--- src/rtl/hazard_ctrl.sv ---
// hazard_ctrl: pipeline hazard controller for the 5-stage core.
// It drives the hold/bubble/flush controls, picks the EX operand
// forwarding sources, and keeps the stall/flush counters and a sticky
// memory-timeout flag.

// Forwarding source select for one EX operand. Forwarding from EX/MEM
// wins over MEM/WB. A load in EX/MEM has no result yet, so it is never
// forwarded from there.
module hazard_fwd_sel #(
  parameter int REG_W = 4
) (
  input  logic [REG_W-1:0] i_src,
  input  logic [REG_W-1:0] i_mem_rd,
  input  logic             i_mem_rw,
  input  logic             i_mem_mr,
  input  logic [REG_W-1:0] i_wb_rd,
  input  logic             i_wb_rw,
  output logic [1:0]       o_sel
);
  // pick the youngest producer of i_src that has its value ready
  always_comb begin
    o_sel = 2'b00;
    if (i_mem_rw && !i_mem_mr && (i_mem_rd == i_src)) o_sel = 2'b01;
    else if (i_wb_rw && (i_wb_rd == i_src))           o_sel = 2'b10;
  end
endmodule

module hazard_ctrl #(
  parameter int REG_W   = 4,
  parameter int CNT_W   = 16,
  parameter int TIMEOUT = 64
) (
  input  logic             clk,
  input  logic             reset,
  input  logic [REG_W-1:0] ID_Rs,
  input  logic [REG_W-1:0] ID_Rt,
  input  logic             ID_useRs,
  input  logic             ID_useRt,
  input  logic [REG_W-1:0] EX_Rs,
  input  logic [REG_W-1:0] EX_Rt,
  input  logic [REG_W-1:0] EX_Rd,
  input  logic             EX_RegWrite,
  input  logic             EX_MemRead,
  input  logic [REG_W-1:0] MEM_Rd,
  input  logic             MEM_RegWrite,
  input  logic             MEM_MemRead,
  input  logic [REG_W-1:0] WB_Rd,
  input  logic             WB_RegWrite,
  input  logic             branch_taken,
  input  logic             mem_busy,
  output logic             pc_hold,
  output logic             ifid_hold,
  output logic             ifid_flush,
  output logic             idex_hold,
  output logic             idex_bubble,
  output logic             exmem_hold,
  output logic [1:0]       fwdA,
  output logic [1:0]       fwdB,
  output logic [CNT_W-1:0] stall_cycles,
  output logic [CNT_W-1:0] flush_count,
  output logic             mem_timeout
);
  localparam int BW = $clog2(TIMEOUT + 1);
  localparam logic [BW-1:0] TO_MAX = BW'(TIMEOUT);

  // Pipeline mode for this cycle, chosen in priority order.
  typedef enum logic [1:0] {RUN, LOAD_STALL, REDIRECT, FREEZE} mode_e;

  logic              w_load_use;
  mode_e             w_mode;
  logic [1:0][1:0]   w_fwd;
  logic [BW-1:0]     r_busy_cnt;
  logic              r_timeout;
  logic [CNT_W-1:0]  r_stall;
  logic [CNT_W-1:0]  r_flush;

  // A load in EX whose destination is read by the instruction in ID.
  // Every register is real, so R0 matches like any other register.
  assign w_load_use = EX_MemRead && EX_RegWrite &&
                      ((ID_useRs && (ID_Rs == EX_Rd)) ||
                       (ID_useRt && (ID_Rt == EX_Rd)));

  // Mode select. A freeze masks everything because EX re-presents its
  // branch/load on the first free cycle. A redirect discards a load-use
  // because the stalled instruction is on the wrong path.
  always_comb begin
    w_mode = RUN;
    if (mem_busy)          w_mode = FREEZE;
    else if (branch_taken) w_mode = REDIRECT;
    else if (w_load_use)   w_mode = LOAD_STALL;
  end

  // Drive the pipeline register controls from the mode. All are forced
  // low while reset is asserted.
  always_comb begin
    pc_hold     = 1'b0;
    ifid_hold   = 1'b0;
    ifid_flush  = 1'b0;
    idex_hold   = 1'b0;
    idex_bubble = 1'b0;
    exmem_hold  = 1'b0;
    if (reset) begin
      case (w_mode)
        FREEZE: begin
          pc_hold    = 1'b1;
          ifid_hold  = 1'b1;
          idex_hold  = 1'b1;
          exmem_hold = 1'b1;
        end
        REDIRECT: begin
          ifid_flush  = 1'b1;
          idex_bubble = 1'b1;
        end
        LOAD_STALL: begin
          pc_hold     = 1'b1;
          ifid_hold   = 1'b1;
          idex_bubble = 1'b1;
        end
        default: ;
      endcase
    end
  end

  // One forwarding selector per EX operand: index 0 is A/Rs, 1 is B/Rt.
  for (genvar g = 0; g < 2; g++) begin : g_fwd
    hazard_fwd_sel #(.REG_W(REG_W)) u_sel (
      .i_src    ((g == 0) ? EX_Rs : EX_Rt),
      .i_mem_rd (MEM_Rd),
      .i_mem_rw (MEM_RegWrite),
      .i_mem_mr (MEM_MemRead),
      .i_wb_rd  (WB_Rd),
      .i_wb_rw  (WB_RegWrite),
      .o_sel    (w_fwd[g])
    );
  end

  assign fwdA = reset ? w_fwd[0] : 2'b00;
  assign fwdB = reset ? w_fwd[1] : 2'b00;

  // Count consecutive busy cycles and latch the timeout on the edge
  // where the run length reaches TIMEOUT.
  always_ff @(posedge clk or negedge reset) begin
    if (!reset) begin
      r_busy_cnt <= '0;
      r_timeout  <= 1'b0;
    end else if (mem_busy) begin
      if (r_busy_cnt != TO_MAX) r_busy_cnt <= r_busy_cnt + 1'b1;
      if (r_busy_cnt == TO_MAX - 1'b1) r_timeout <= 1'b1;
    end else begin
      r_busy_cnt <= '0;
    end
  end

  // Saturating performance counters, updated on the edge that ends the
  // counted cycle.
  always_ff @(posedge clk or negedge reset) begin
    if (!reset) begin
      r_stall <= '0;
      r_flush <= '0;
    end else begin
      if (((w_mode == FREEZE) || (w_mode == LOAD_STALL)) && (r_stall != '1))
        r_stall <= r_stall + 1'b1;
      if ((w_mode == REDIRECT) && (r_flush != '1))
        r_flush <= r_flush + 1'b1;
    end
  end

  assign stall_cycles = r_stall;
  assign flush_count  = r_flush;
  assign mem_timeout  = r_timeout;
endmodule

--- config.mk ---
export PLATFORM = asap7
export DESIGN_NAME = hazard_ctrl
export DESIGN_NICKNAME = d
export VERILOG_FILES = /design/src/rtl/hazard_ctrl.sv
export SDC_FILE = /design/constraint.sdc
export NUM_CORES = 1
export LEC_CHECK = 0
export BUFFER_PORTS_ARGS = -buffer_cell BUFx2_ASAP7_75t_R
export CAP_MARGIN = 20
export CELL_PAD_IN_SITES_DETAIL_PLACEMENT = 1
export CELL_PAD_IN_SITES_GLOBAL_PLACEMENT = 1
export CORE_ASPECT_RATIO = 1.2
export CORE_UTILIZATION = 40
export CORNER = WC
export DETAILED_ROUTE_END_ITERATION = 12
export PLACE_DENSITY_LB_ADDON = 0.05
export SYNTH_ARGS = -nofsm -noshare
export SYNTH_HDL_FRONTEND = slang
export SYNTH_HIERARCHICAL = 1
export SYNTH_MINIMUM_KEEP_SIZE = 0
export SYNTH_SLANG_ARGS = --single-unit
export TNS_END_PERCENT = 5
--- constraint.sdc ---
# times in ps, capacitances in fF
create_clock -name clk -period 1230 [get_ports clk]
set_clock_uncertainty 10 [all_clocks]
set_input_delay 246 -clock clk [delete_from_list [all_inputs] [get_ports clk]]
set_output_delay 246 -clock clk [all_outputs]
set_load 0.5 [all_outputs]
=== After elaboration in Yosys (flattened, before gate mapping) ===
Index checks and enable logic that the tools add are counted.

* Add/sub/neg operators: 3
* Equal/unequal tests: 14
* Muxes and demuxes: 19
* Reduce and logical (&&, ||, !) cells: 17

{| class="wikitable"
|+ Operators by type and width
! kind !! number
|-
| adder 16 x 1 -> 16 bit (second input constant) || 2
|-
| != test 16 bit (second input constant) || 2
|-
| equality test 4 bit || 6
|-
| two-way mux 2 bit || 8
|-
| two-way mux 7 bit || 2
|-
| logical AND 1 bit || 11
|-
| two-way mux 1 bit || 9
|-
| adder 7 x 1 -> 7 bit (second input constant) || 1
|-
| equality test 7 x 6 -> 1 bit (second input constant) || 1
|-
| != test 7 bit (second input constant) || 1
|-
| equality test 2 bit (second input constant) || 2
|-
| OR reduction 2 bit || 2
|-
| equality test 2 x 1 -> 1 bit (second input constant) || 1
|-
| logical OR 1 bit || 2
|-
| != test 2 x 1 -> 1 bit (second input constant) || 1
|-
| AND reduction 2 bit || 1
|-
| zero test 1 bit || 1
|}

* Register bits after elaboration: 40
* Bits of input ports: 39
* Output and inout bits: 43
* Word-level logic and storage cells: 57

=== Depth between registers and ports, before layout ===
Gate-level depths: netlist of run 1.

* Depth in word-level cells: 11
* Mapped depth: 7
* Depth with buffers taken out: 6

=== Cells and area by module ===
Netlist of run 1, hierarchy kept.

{| class="wikitable"
|+ By module, submodules not included
! module !! times used !! cells an instance !! area each (µm²) !! seq. area each (µm²)
|-
| hazard_ctrl || 1 || 215 || 32.236 || 15.163
|-
| hazard_fwd_sel || 2 || 18 || 2.041 || 0.000
|}

=== Worst setup path before layout of run 1 ===
No wires, ideal clock.

* Path type: input -> output
* Start point: input port EX_Rd[1]
* End point: output port pc_hold
* Arrival time: 560.3 ps
* Data required time: 974.0 ps
* Setup slack: 413.7 ps
* Cell stages on the path: 7
* Path buffers: 2
* Cell sequence: XNOR2x2 > AND5x1 > AO21x1 > AO21x1 > BUFx2 > AND2x2 > BUFx2

* Word-level cells in the longest chain between the ends: 11
* Elaborated cells between the ends (all ways): 14
* Those cells by class: 4 x eq/ne; 5 x mux; 5 x reduce/logical

{| class="wikitable"
|+ Ends and longest elaborated chain
! element !! RTL line !! RTL
|-
| start, declared || 41 || <nowiki>input logic [REG_W-1:0] EX_Rd,</nowiki>
|-
| equality test 4 bit, on equally long branches || 80, 81 ||
|-
| logical AND 1 bit, on equally long branches || 80, 81 ||
|-
| logical OR 1 bit (*) || 80 || <nowiki>((ID_useRs && (ID_Rs == EX_Rd)) ||</nowiki>
|-
| logical AND 1 bit (*) || 79 || <nowiki>assign w_load_use = EX_MemRead && EX_RegWrite &&</nowiki>
|-
| two-way mux 1 bit (*) || 90 || <nowiki>else if (w_load_use) w_mode = LOAD_STALL;</nowiki>
|-
| two-way mux 2 bit (*) || 89 || <nowiki>else if (branch_taken) w_mode = REDIRECT;</nowiki>
|-
| two-way mux 2 bit (*) || 88 || <nowiki>if (mem_busy) w_mode = FREEZE;</nowiki>
|-
| equality test 2 bit or equality test 2 x 1 -> 1 bit (tied branches) || n/a ||
|-
| OR reduction 2 bit (no line) (*) || n/a ||
|-
| two-way mux 1 bit (*) (2 in a row) || n/a ||
|-
| end, declared || 51 || <nowiki>output logic pc_hold,</nowiki>
|}

Mark *: on every way between the ends. The rest lies on a longest branch, timed or not.

=== Worst setup path after layout of run 1 ===
* Start point: input port EX_Rd[1]
* End point: output port pc_hold

* Word-level cells in the longest chain between the ends: 11
* Elaborated cells between the ends (all ways): 14
* Those cells by class: 4 x eq/ne; 5 x mux; 5 x reduce/logical

{| class="wikitable"
|+ Ends and longest elaborated chain
! element !! RTL line !! RTL
|-
| equality test 4 bit, on equally long branches || 80, 81 ||
|-
| logical AND 1 bit, on equally long branches || 80, 81 ||
|-
| logical OR 1 bit (*) || 80 ||
|-
| logical AND 1 bit (*) || 79 ||
|-
| two-way mux 1 bit (*) || 90 ||
|-
| two-way mux 2 bit (*) || 89 ||
|-
| two-way mux 2 bit (*) || 88 ||
|-
| equality test 2 bit or equality test 2 x 1 -> 1 bit (tied branches) || 103 || <nowiki>case (w_mode)</nowiki>
|-
| OR reduction 2 bit (no line) (*) || n/a ||
|-
| two-way mux 1 bit (*) || 103 ||
|-
| two-way mux 1 bit (*) || 102 || <nowiki>if (reset) begin</nowiki>
|}

Marked as above.

==> results of run 1 <==
registers in the layout (all words and copies together) (netlist names):
name,cells
r_busy_cnt,7
mem_timeout,1
stall_cycles,16
flush_count,16
worst max-delay path by stage:
stage | start | to | slack, ps | depth (start not counted)
global placement | EX_Rd[1] | pc_hold | 382 | 8
detailed placement | EX_Rd[1] | pc_hold | 379 | 8
CTS | EX_Rd[1] | pc_hold | 379 | 8
floorplan | EX_Rd[1] | pc_hold | 414 | 7
finish | EX_Rd[1] | pc_hold | 378 | 8
global route | EX_Rd[1] | ifid_hold | 365 | 8
power breakdown:
part / total (uW) / switching [uW] / leakage, uW / internal, uW
logic: 32.6 / 13.4 / 0.355 / 18.8
clock network: 16.4 / 10.0 / 0.0104 / 6.35
registers: 39.2 / 5.34 / 0.103 / 33.8
total: 88.2 / 28.8 / 0.469 / 58.9
logic make-up (layout without fill, tap and decap cells):
group | count (synthesis) | in the layout | synth area share (%)
AOI/OAI and AO/OA | 28 | 28 | 9.51
xor gates and xnor gates | 38 | 38 | 16.9
buffers and inverters | 59 | 143 | 8.43
DFF | 40 | 40 | 41.8
other | 1 | 40 | 0.120
and+or+nand+nor | 85 | 85 | 23.3
cells in the final DEF, fill, tap and decap left out, drive strengths merged:
cell type	instances
AND3	13
AO31	1
NAND2	6
OA211	3
NAND3	4
NOR3	1
AOI21	7
AO21	4
NOR2	9
OR5	6
AND2	20
TIEHI	40
OR2	2
DFFASRHQN	40
XOR2	9
OA21	1
OAI21	7
AOI22	3
AND4	6
OR3	11
XNOR2	29
INV	53
OA222	2
OR4	5
AND5	2
BUF	90
through the flow:
step / hold WS (ps) / worst slack [ps] / util (%) / power [uW] / cell area [sq um]
floorplan: 68.0 / 414 / - / 61.4 / 38.0
global placement: 71.4 / 382 / 51.4 / 72.5 / 45.6
detailed placement: 72.5 / 379 / 51.4 / 73.1 / 45.6
CTS: 69.1 / 379 / 52.2 / 89.3 / 46.3
global route: 70.0 / 365 / 52.2 / 92.7 / 46.3
finish: 69.9 / 378 / 52.2 / 88.2 / 46.3
worst max-delay path: stages:
cell	delay [ps]
BUFx2_ASAP7_75t_R	28
XNOR2x2_ASAP7_75t_R	44
AND5x1_ASAP7_75t_R	60
AO21x1_ASAP7_75t_R	30
AO21x1_ASAP7_75t_R	29
BUFx2_ASAP7_75t_R	73
AND2x2_ASAP7_75t_R	54
BUFx2_ASAP7_75t_R	27
layer usage:
| metal | routed length (um) | track usage, % | up-vias |
|---|---|---|---|
| M1 | - | - | 1008 |
| M5 | 60 | 4.21 | 0 |
| M4 | 55 | 3.07 | 55 |
| M3 | 358 | 15.1 | 116 |
| M2 | 238 | 13.1 | 1390 |
| M7 | 0 | 0 | - |
| M6 | 0 | 0 | 0 |
cell type report:
type,instances,area (sq um)
repair buffers,83,6.05
fillers,653,42.4
inverters,52,2.33
clock inverters,1,0.0875
tie cells,40,1.75
flip-flops and latches,40,15.2
multi-input cells,151,18.1
well taps,76,2.22
clock buffers,7,0.612
==> results.sh, run 1 <==
export IMPL_grt_setup_unrepaired="false"
export IMPL_floorplan_core_area_sq_um=88.6
export IMPL_hpwl_um=593
export IMPL_cts_buffers_inserted=5
export IMPL_wire_length_after_detailed_routing_um=713
export IMPL_grt_first_pass_wirelength_mm=1.22
export IMPL_synth_top_area_cell="DFFASRHQNx1_ASAP7_75t_R"
export IMPL_report_final_slew_viol_count=0
export IMPL_outcome="complete, no violations"
export IMPL_cts_hold_buffers_added=0
export IMPL_layout_worst_path_cycle_share_pct=69.2
export IMPL_worst_hold_path_endpoint="mem_timeout$_DFFE_PN0P_"
export IMPL_area_growth_synth_to_final_pct=27.4
export IMPL_worstReg2RegEnd="flush_count[10]$_DFFE_PN0P_"
export IMPL_synth_area_leaders="DFFASRHQNx1_ASAP7_75t_R (42%), XNOR2x2_ASAP7_75t_R (12%), INVx1_ASAP7_75t_R (5.8%)"
export IMPL_final_setup_viol_count=0
export IMPL_post_synthesis_sequential_area_ratio_pct=41.8
export IMPL_post_layout_nonfiller_instances=450
export IMPL_vias=2569
export IMPL_globalRouteTotalUtil_pct=7.22
export IMPL_fmax_mhz=1170
export IMPL_totalNegativeSetupSlack_ps=0
export IMPL_synthesis_area_per_instance_sq_um=0.145
export IMPL_clock_latency_of_the_later_clocked_register_in_the_worst_skew_pair_ps=83
export IMPL_critPathCaptureType="primary output"
export IMPL_die_w_um=10.7
export IMPL_reg2reg_from="flush_count[1]$_DFFE_PN0P_"
export IMPL_share_of_post_route_cells_with_drive_strength_above_1_pct=44.9
export IMPL_fp_dieH_um=12.4
export IMPL_worst_setup_hold_path_clk_slew_ps=57
export IMPL_synthFlopType="DFFASRHQNx1_ASAP7_75t_R"
export IMPL_critPathMaxFanout=17
export IMPL_antenna_diode_count=0
export IMPL_cp_start_kind="primary input"
export IMPL_gr_total_overflow=0
export IMPL_power_leakage_uw=0.469
export IMPL_placement_io_buffers=81
export IMPL_vias_per_cell=5.71
export IMPL_placement_rows=38
export IMPL_antenna_violating_nets_post_route=0
export IMPL_initialDrtViolationCount=48
export IMPL_r2r_setup_slack_ps=669
export IMPL_timing_hold_worst_path_depth=1
export IMPL_cts_tree="done"
export IMPL_io_pin_count=82
export IMPL_yosys_top_cells_count="INVx1_ASAP7_75t_R (48), DFFASRHQNx1_ASAP7_75t_R (40), XNOR2x2_ASAP7_75t_R (27), AND2x2_ASAP7_75t_R (20), AND3x1_ASAP7_75t_R (12)"
export IMPL_htree_levels=2
export IMPL_vdd_ir_drop_max_mv=0.874
export IMPL_hold_violations=0
export IMPL_power_density_nw_per_um2=1910
export IMPL_maxCapViolations=0
export IMPL_netlist_instances=251
export IMPL_drt_pass1_iterations=3
export IMPL_synthesis_area_sq_um=36.3
export IMPL_die_ar_sq_um=133
export IMPL_drc_errors_left=0
export IMPL_min_delay_start="mem_timeout$_DFFE_PN0P_"
export IMPL_netlist_cell_type_count=34
export IMPL_remaining_max_slew_budget_at_the_tightest_pin_pct=39.0
export IMPL_yosys_register_bits=40
export IMPL_min_cycle_time_layout_ps=852
export IMPL_cts_root_to_sink_buffers=2
export IMPL_clock_sinks=40
export IMPL_root_buffer="BUFx2_ASAP7_75t_R"
export IMPL_ctsResizeCount=0
export IMPL_route_detailed_wl_per_inst_um=1.58
export IMPL_synth_top_cell_area_share_pct=41.8
export IMPL_initial_core_util_pct=41.0
export IMPL_grt_start_max_net_pins=30
export IMPL_replace_congestion=0.522
export IMPL_arrival_ps=596
export IMPL_yosysMostFrequentCell="INVx1_ASAP7_75t_R"
export IMPL_cts_setup_buffers=0
export IMPL_tightest_slew_ps=195
export IMPL_critical_path_class="primary input to primary output"
export IMPL_synth_warnings=34
export IMPL_worst_ep_required_time_ps=974
export IMPL_via_count_of_the_first_global_routing_pass=2765
export IMPL_net_count_final=412
export IMPL_timing_hold_worst_class="register to register"
export IMPL_reg2reg_depth=6
export IMPL_ys_async_sr_fraction_pct=100
export IMPL_placed_cells_incl_taps=442
No activity file was read; power rests on OpenSTA's default activity.
==> inputs of run 2 (changes only) <==
- clock period: 1230 -> 825 ps (I/O delays scaled with it)
==> run 2 against run 1 <==
Sequential share of layout area is the same. Hold slack gained 0.73 ps. Sequential cell count is the same. Wire length grew 2.8%. Design area is the same. Total power grew 49%. Via count shrank 2.1%.
==> results.sh, run 2 (synthesized netlist as in run 1, its figures left out) <==
export IMPL_min_cycle_time_layout_ps=605
export IMPL_cp_start_kind="primary input"
export IMPL_power_density_nw_per_um2=2840
export IMPL_switching_power_of_the_nets_uw=43.0
export IMPL_hpwl_um=610
export IMPL_wire_length_after_detailed_routing_um=733
export IMPL_timing_critical_path_from="EX_Rd[2]"
export IMPL_antenna_violating_nets_post_route=0
export IMPL_worst_ep_required_time_ps=650
export IMPL_crit_path_capture="idex_bubble"
export IMPL_clock_latency_of_the_later_clocked_register_in_the_worst_skew_pair_ps=85
export IMPL_placement_io_buffers=81
export IMPL_die_ar_sq_um=133
export IMPL_final_util_pct=52.2
export IMPL_cts_root_to_sink_buffers=2
export IMPL_route_detailed_wl_per_inst_um=1.63
export IMPL_via_count_of_the_first_global_routing_pass=2712
export IMPL_final_cell_mix="BUFx2_ASAP7_75t_R (89), INVx1_ASAP7_75t_R (48), DFFASRHQNx1_ASAP7_75t_R (40), TIEHIx1_ASAP7_75t_R (40), XNOR2x2_ASAP7_75t_R (27)"
export IMPL_initialDrtViolationCount=25
export IMPL_cts_hold_buffers_added=0
export IMPL_ctsResizeCount=0
export IMPL_combinational_power_share_pct=36.9
export IMPL_layout_worst_path_cycle_share_pct=73.3
export IMPL_vdd_ir_drop_max_mv=1.25
export IMPL_gr_total_overflow=0
export IMPL_fmax_mhz=1650
export IMPL_outcome="complete, no violations"
export IMPL_vias=2516
export IMPL_root_buffer="BUFx2_ASAP7_75t_R"
export IMPL_reg2reg_from="flush_count[2]$_DFFE_PN0P_"
export IMPL_critPathMaxFanout=2
export IMPL_worstReg2RegEnd="flush_count[10]$_DFFE_PN0P_"
export IMPL_globalRouteTotalUtil_pct=7.25
export IMPL_vias_per_cell=5.59
export IMPL_arrival_ps=430
export IMPL_reg2reg_depth=6
export IMPL_hold_violations=0
export IMPL_report_final_slew_viol_count=0
export IMPL_cts_buffers_inserted=5
export IMPL_tightest_slew_ps=177
export IMPL_power_leakage_uw=0.469
export IMPL_timing_hold_worst_class="register to register"
export IMPL_cts_tree="done"
export IMPL_most_frequent_standard_cell_in_the_layout_excluding_fill_and_tap_cells="BUFx2_ASAP7_75t_R"
export IMPL_floorplan_core_area_sq_um=88.6
export IMPL_grt_start_max_net_pins=30
export IMPL_r2r_setup_slack_ps=261
export IMPL_htree_levels=2
export IMPL_totalNegativeSetupSlack_ps=0
export IMPL_initial_core_util_pct=41.0
export IMPL_net_count_final=412
export IMPL_clock_power_share_pct=18.7
export IMPL_drt_pass1_iterations=2
export IMPL_timing_hold_worst_path_depth=1
export IMPL_final_setup_viol_count=0
export IMPL_pre_cts_ws_ps=217
export IMPL_replace_congestion=0.515
export IMPL_postLayoutSetupSlackWorst_ps=220
export IMPL_maxCapViolations=0
export IMPL_drc_errors_left=0
export IMPL_die_w_um=10.7
export IMPL_worst_setup_hold_path_clk_slew_ps=58
export IMPL_nFillCells=658
export IMPL_antenna_diode_count=0
export IMPL_seq_power_share_pct=44.4
export IMPL_placement_rows=38
export IMPL_remaining_max_slew_budget_at_the_tightest_pin_pct=44.7
export IMPL_area_growth_synth_to_final_pct=27.4
export IMPL_critical_path_class="primary input to primary output"
export IMPL_clock_sinks=40
export IMPL_grt_first_pass_wirelength_mm=1.22
export IMPL_grt_setup_unrepaired="false"
export IMPL_fp_dieH_um=12.4
export IMPL_cts_setup_buffers=0
export IMPL_critPathCaptureType="primary output"
export IMPL_swShare_pct=32.8
export IMPL_cell_internal_pwr_uw=87.9
export IMPL_share_of_post_route_cells_with_drive_strength_above_1_pct=44.9
export IMPL_io_pin_count=82
-- run 2: cell counts in the layout (fill, tap and decap cells not counted) --
No cell type changed its count.
-- run 2: worst min-delay path by stage --
stage	from	end
after detailed placement	mem_timeout$_DFFE_PN0P_	mem_timeout$_DFFE_PN0P_
after CTS	mem_timeout$_DFFE_PN0P_	mem_timeout$_DFFE_PN0P_
final	mem_timeout$_DFFE_PN0P_	mem_timeout$_DFFE_PN0P_
after global routing	mem_timeout$_DFFE_PN0P_	mem_timeout$_DFFE_PN0P_
after global placement	mem_timeout$_DFFE_PN0P_	mem_timeout$_DFFE_PN0P_
after floorplan	mem_timeout$_DFFE_PN0P_	mem_timeout$_DFFE_PN0P_
-- run 2: power groups by stage --
stage                     clock (uW)  sequential, uW  combinational [uW]
after floorplan                    0            58.3                33.1
after global placement             0            59.5                48.5
after detailed placement           0            59.7                49.0
after CTS                       25.3            58.5                49.2
after global routing            26.3            59.3                51.6
final                           24.6            58.3                48.5
-- run 2: critical path, stage by stage --
cell	delay [ps]
BUFx2_ASAP7_75t_R	28
XNOR2x2_ASAP7_75t_R	44
AND5x1_ASAP7_75t_R	59
AO21x1_ASAP7_75t_R	31
AND3x1_ASAP7_75t_R	38
OA211x2_ASAP7_75t_R	37
BUFx2_ASAP7_75t_R	27
-- run 2: final cells by class --
type	count	area [sq um]	area share, %
Inverter	52	2.33	5.04
Clock inverter	1	0.0875	0.189
Timing Repair Buffer	83	6.05	13.1
Multi-Input combinational cell	151	18.1	39.0
Sequential cell	40	15.2	32.8
Tie cell	40	1.75	3.78
Tap cell	76	2.22	4.79
Clock buffer	7	0.612	1.32
-- run 2: metal layers --
| layer | vias up | GRT usage (%) | wire [um] |
|---|---|---|---|
| M7 | - | 0 | 0 |
| M6 | 0 | 0 | 0 |
| M5 | 0 | 3.57 | 52 |
| M4 | 54 | 2.83 | 51 |
| M3 | 107 | 15.1 | 365 |
| M2 | 1347 | 14.0 | 263 |
| M1 | 1008 | - | - |
-- run 2: stage by stage --
step | std cells | cell area, sq um | total power (uW) | hold WS, ps
CTS | 450 | 46.3 | 133 | 71.7
global placement | 442 | 45.6 | 108 | 72.1
detailed placement | 442 | 45.6 | 109 | 73.3
floorplan | 290 | 38.0 | 91.4 | 68.0
global route | 450 | 46.3 | 137 | 75.4
finish | 450 | 46.3 | 131 | 70.7
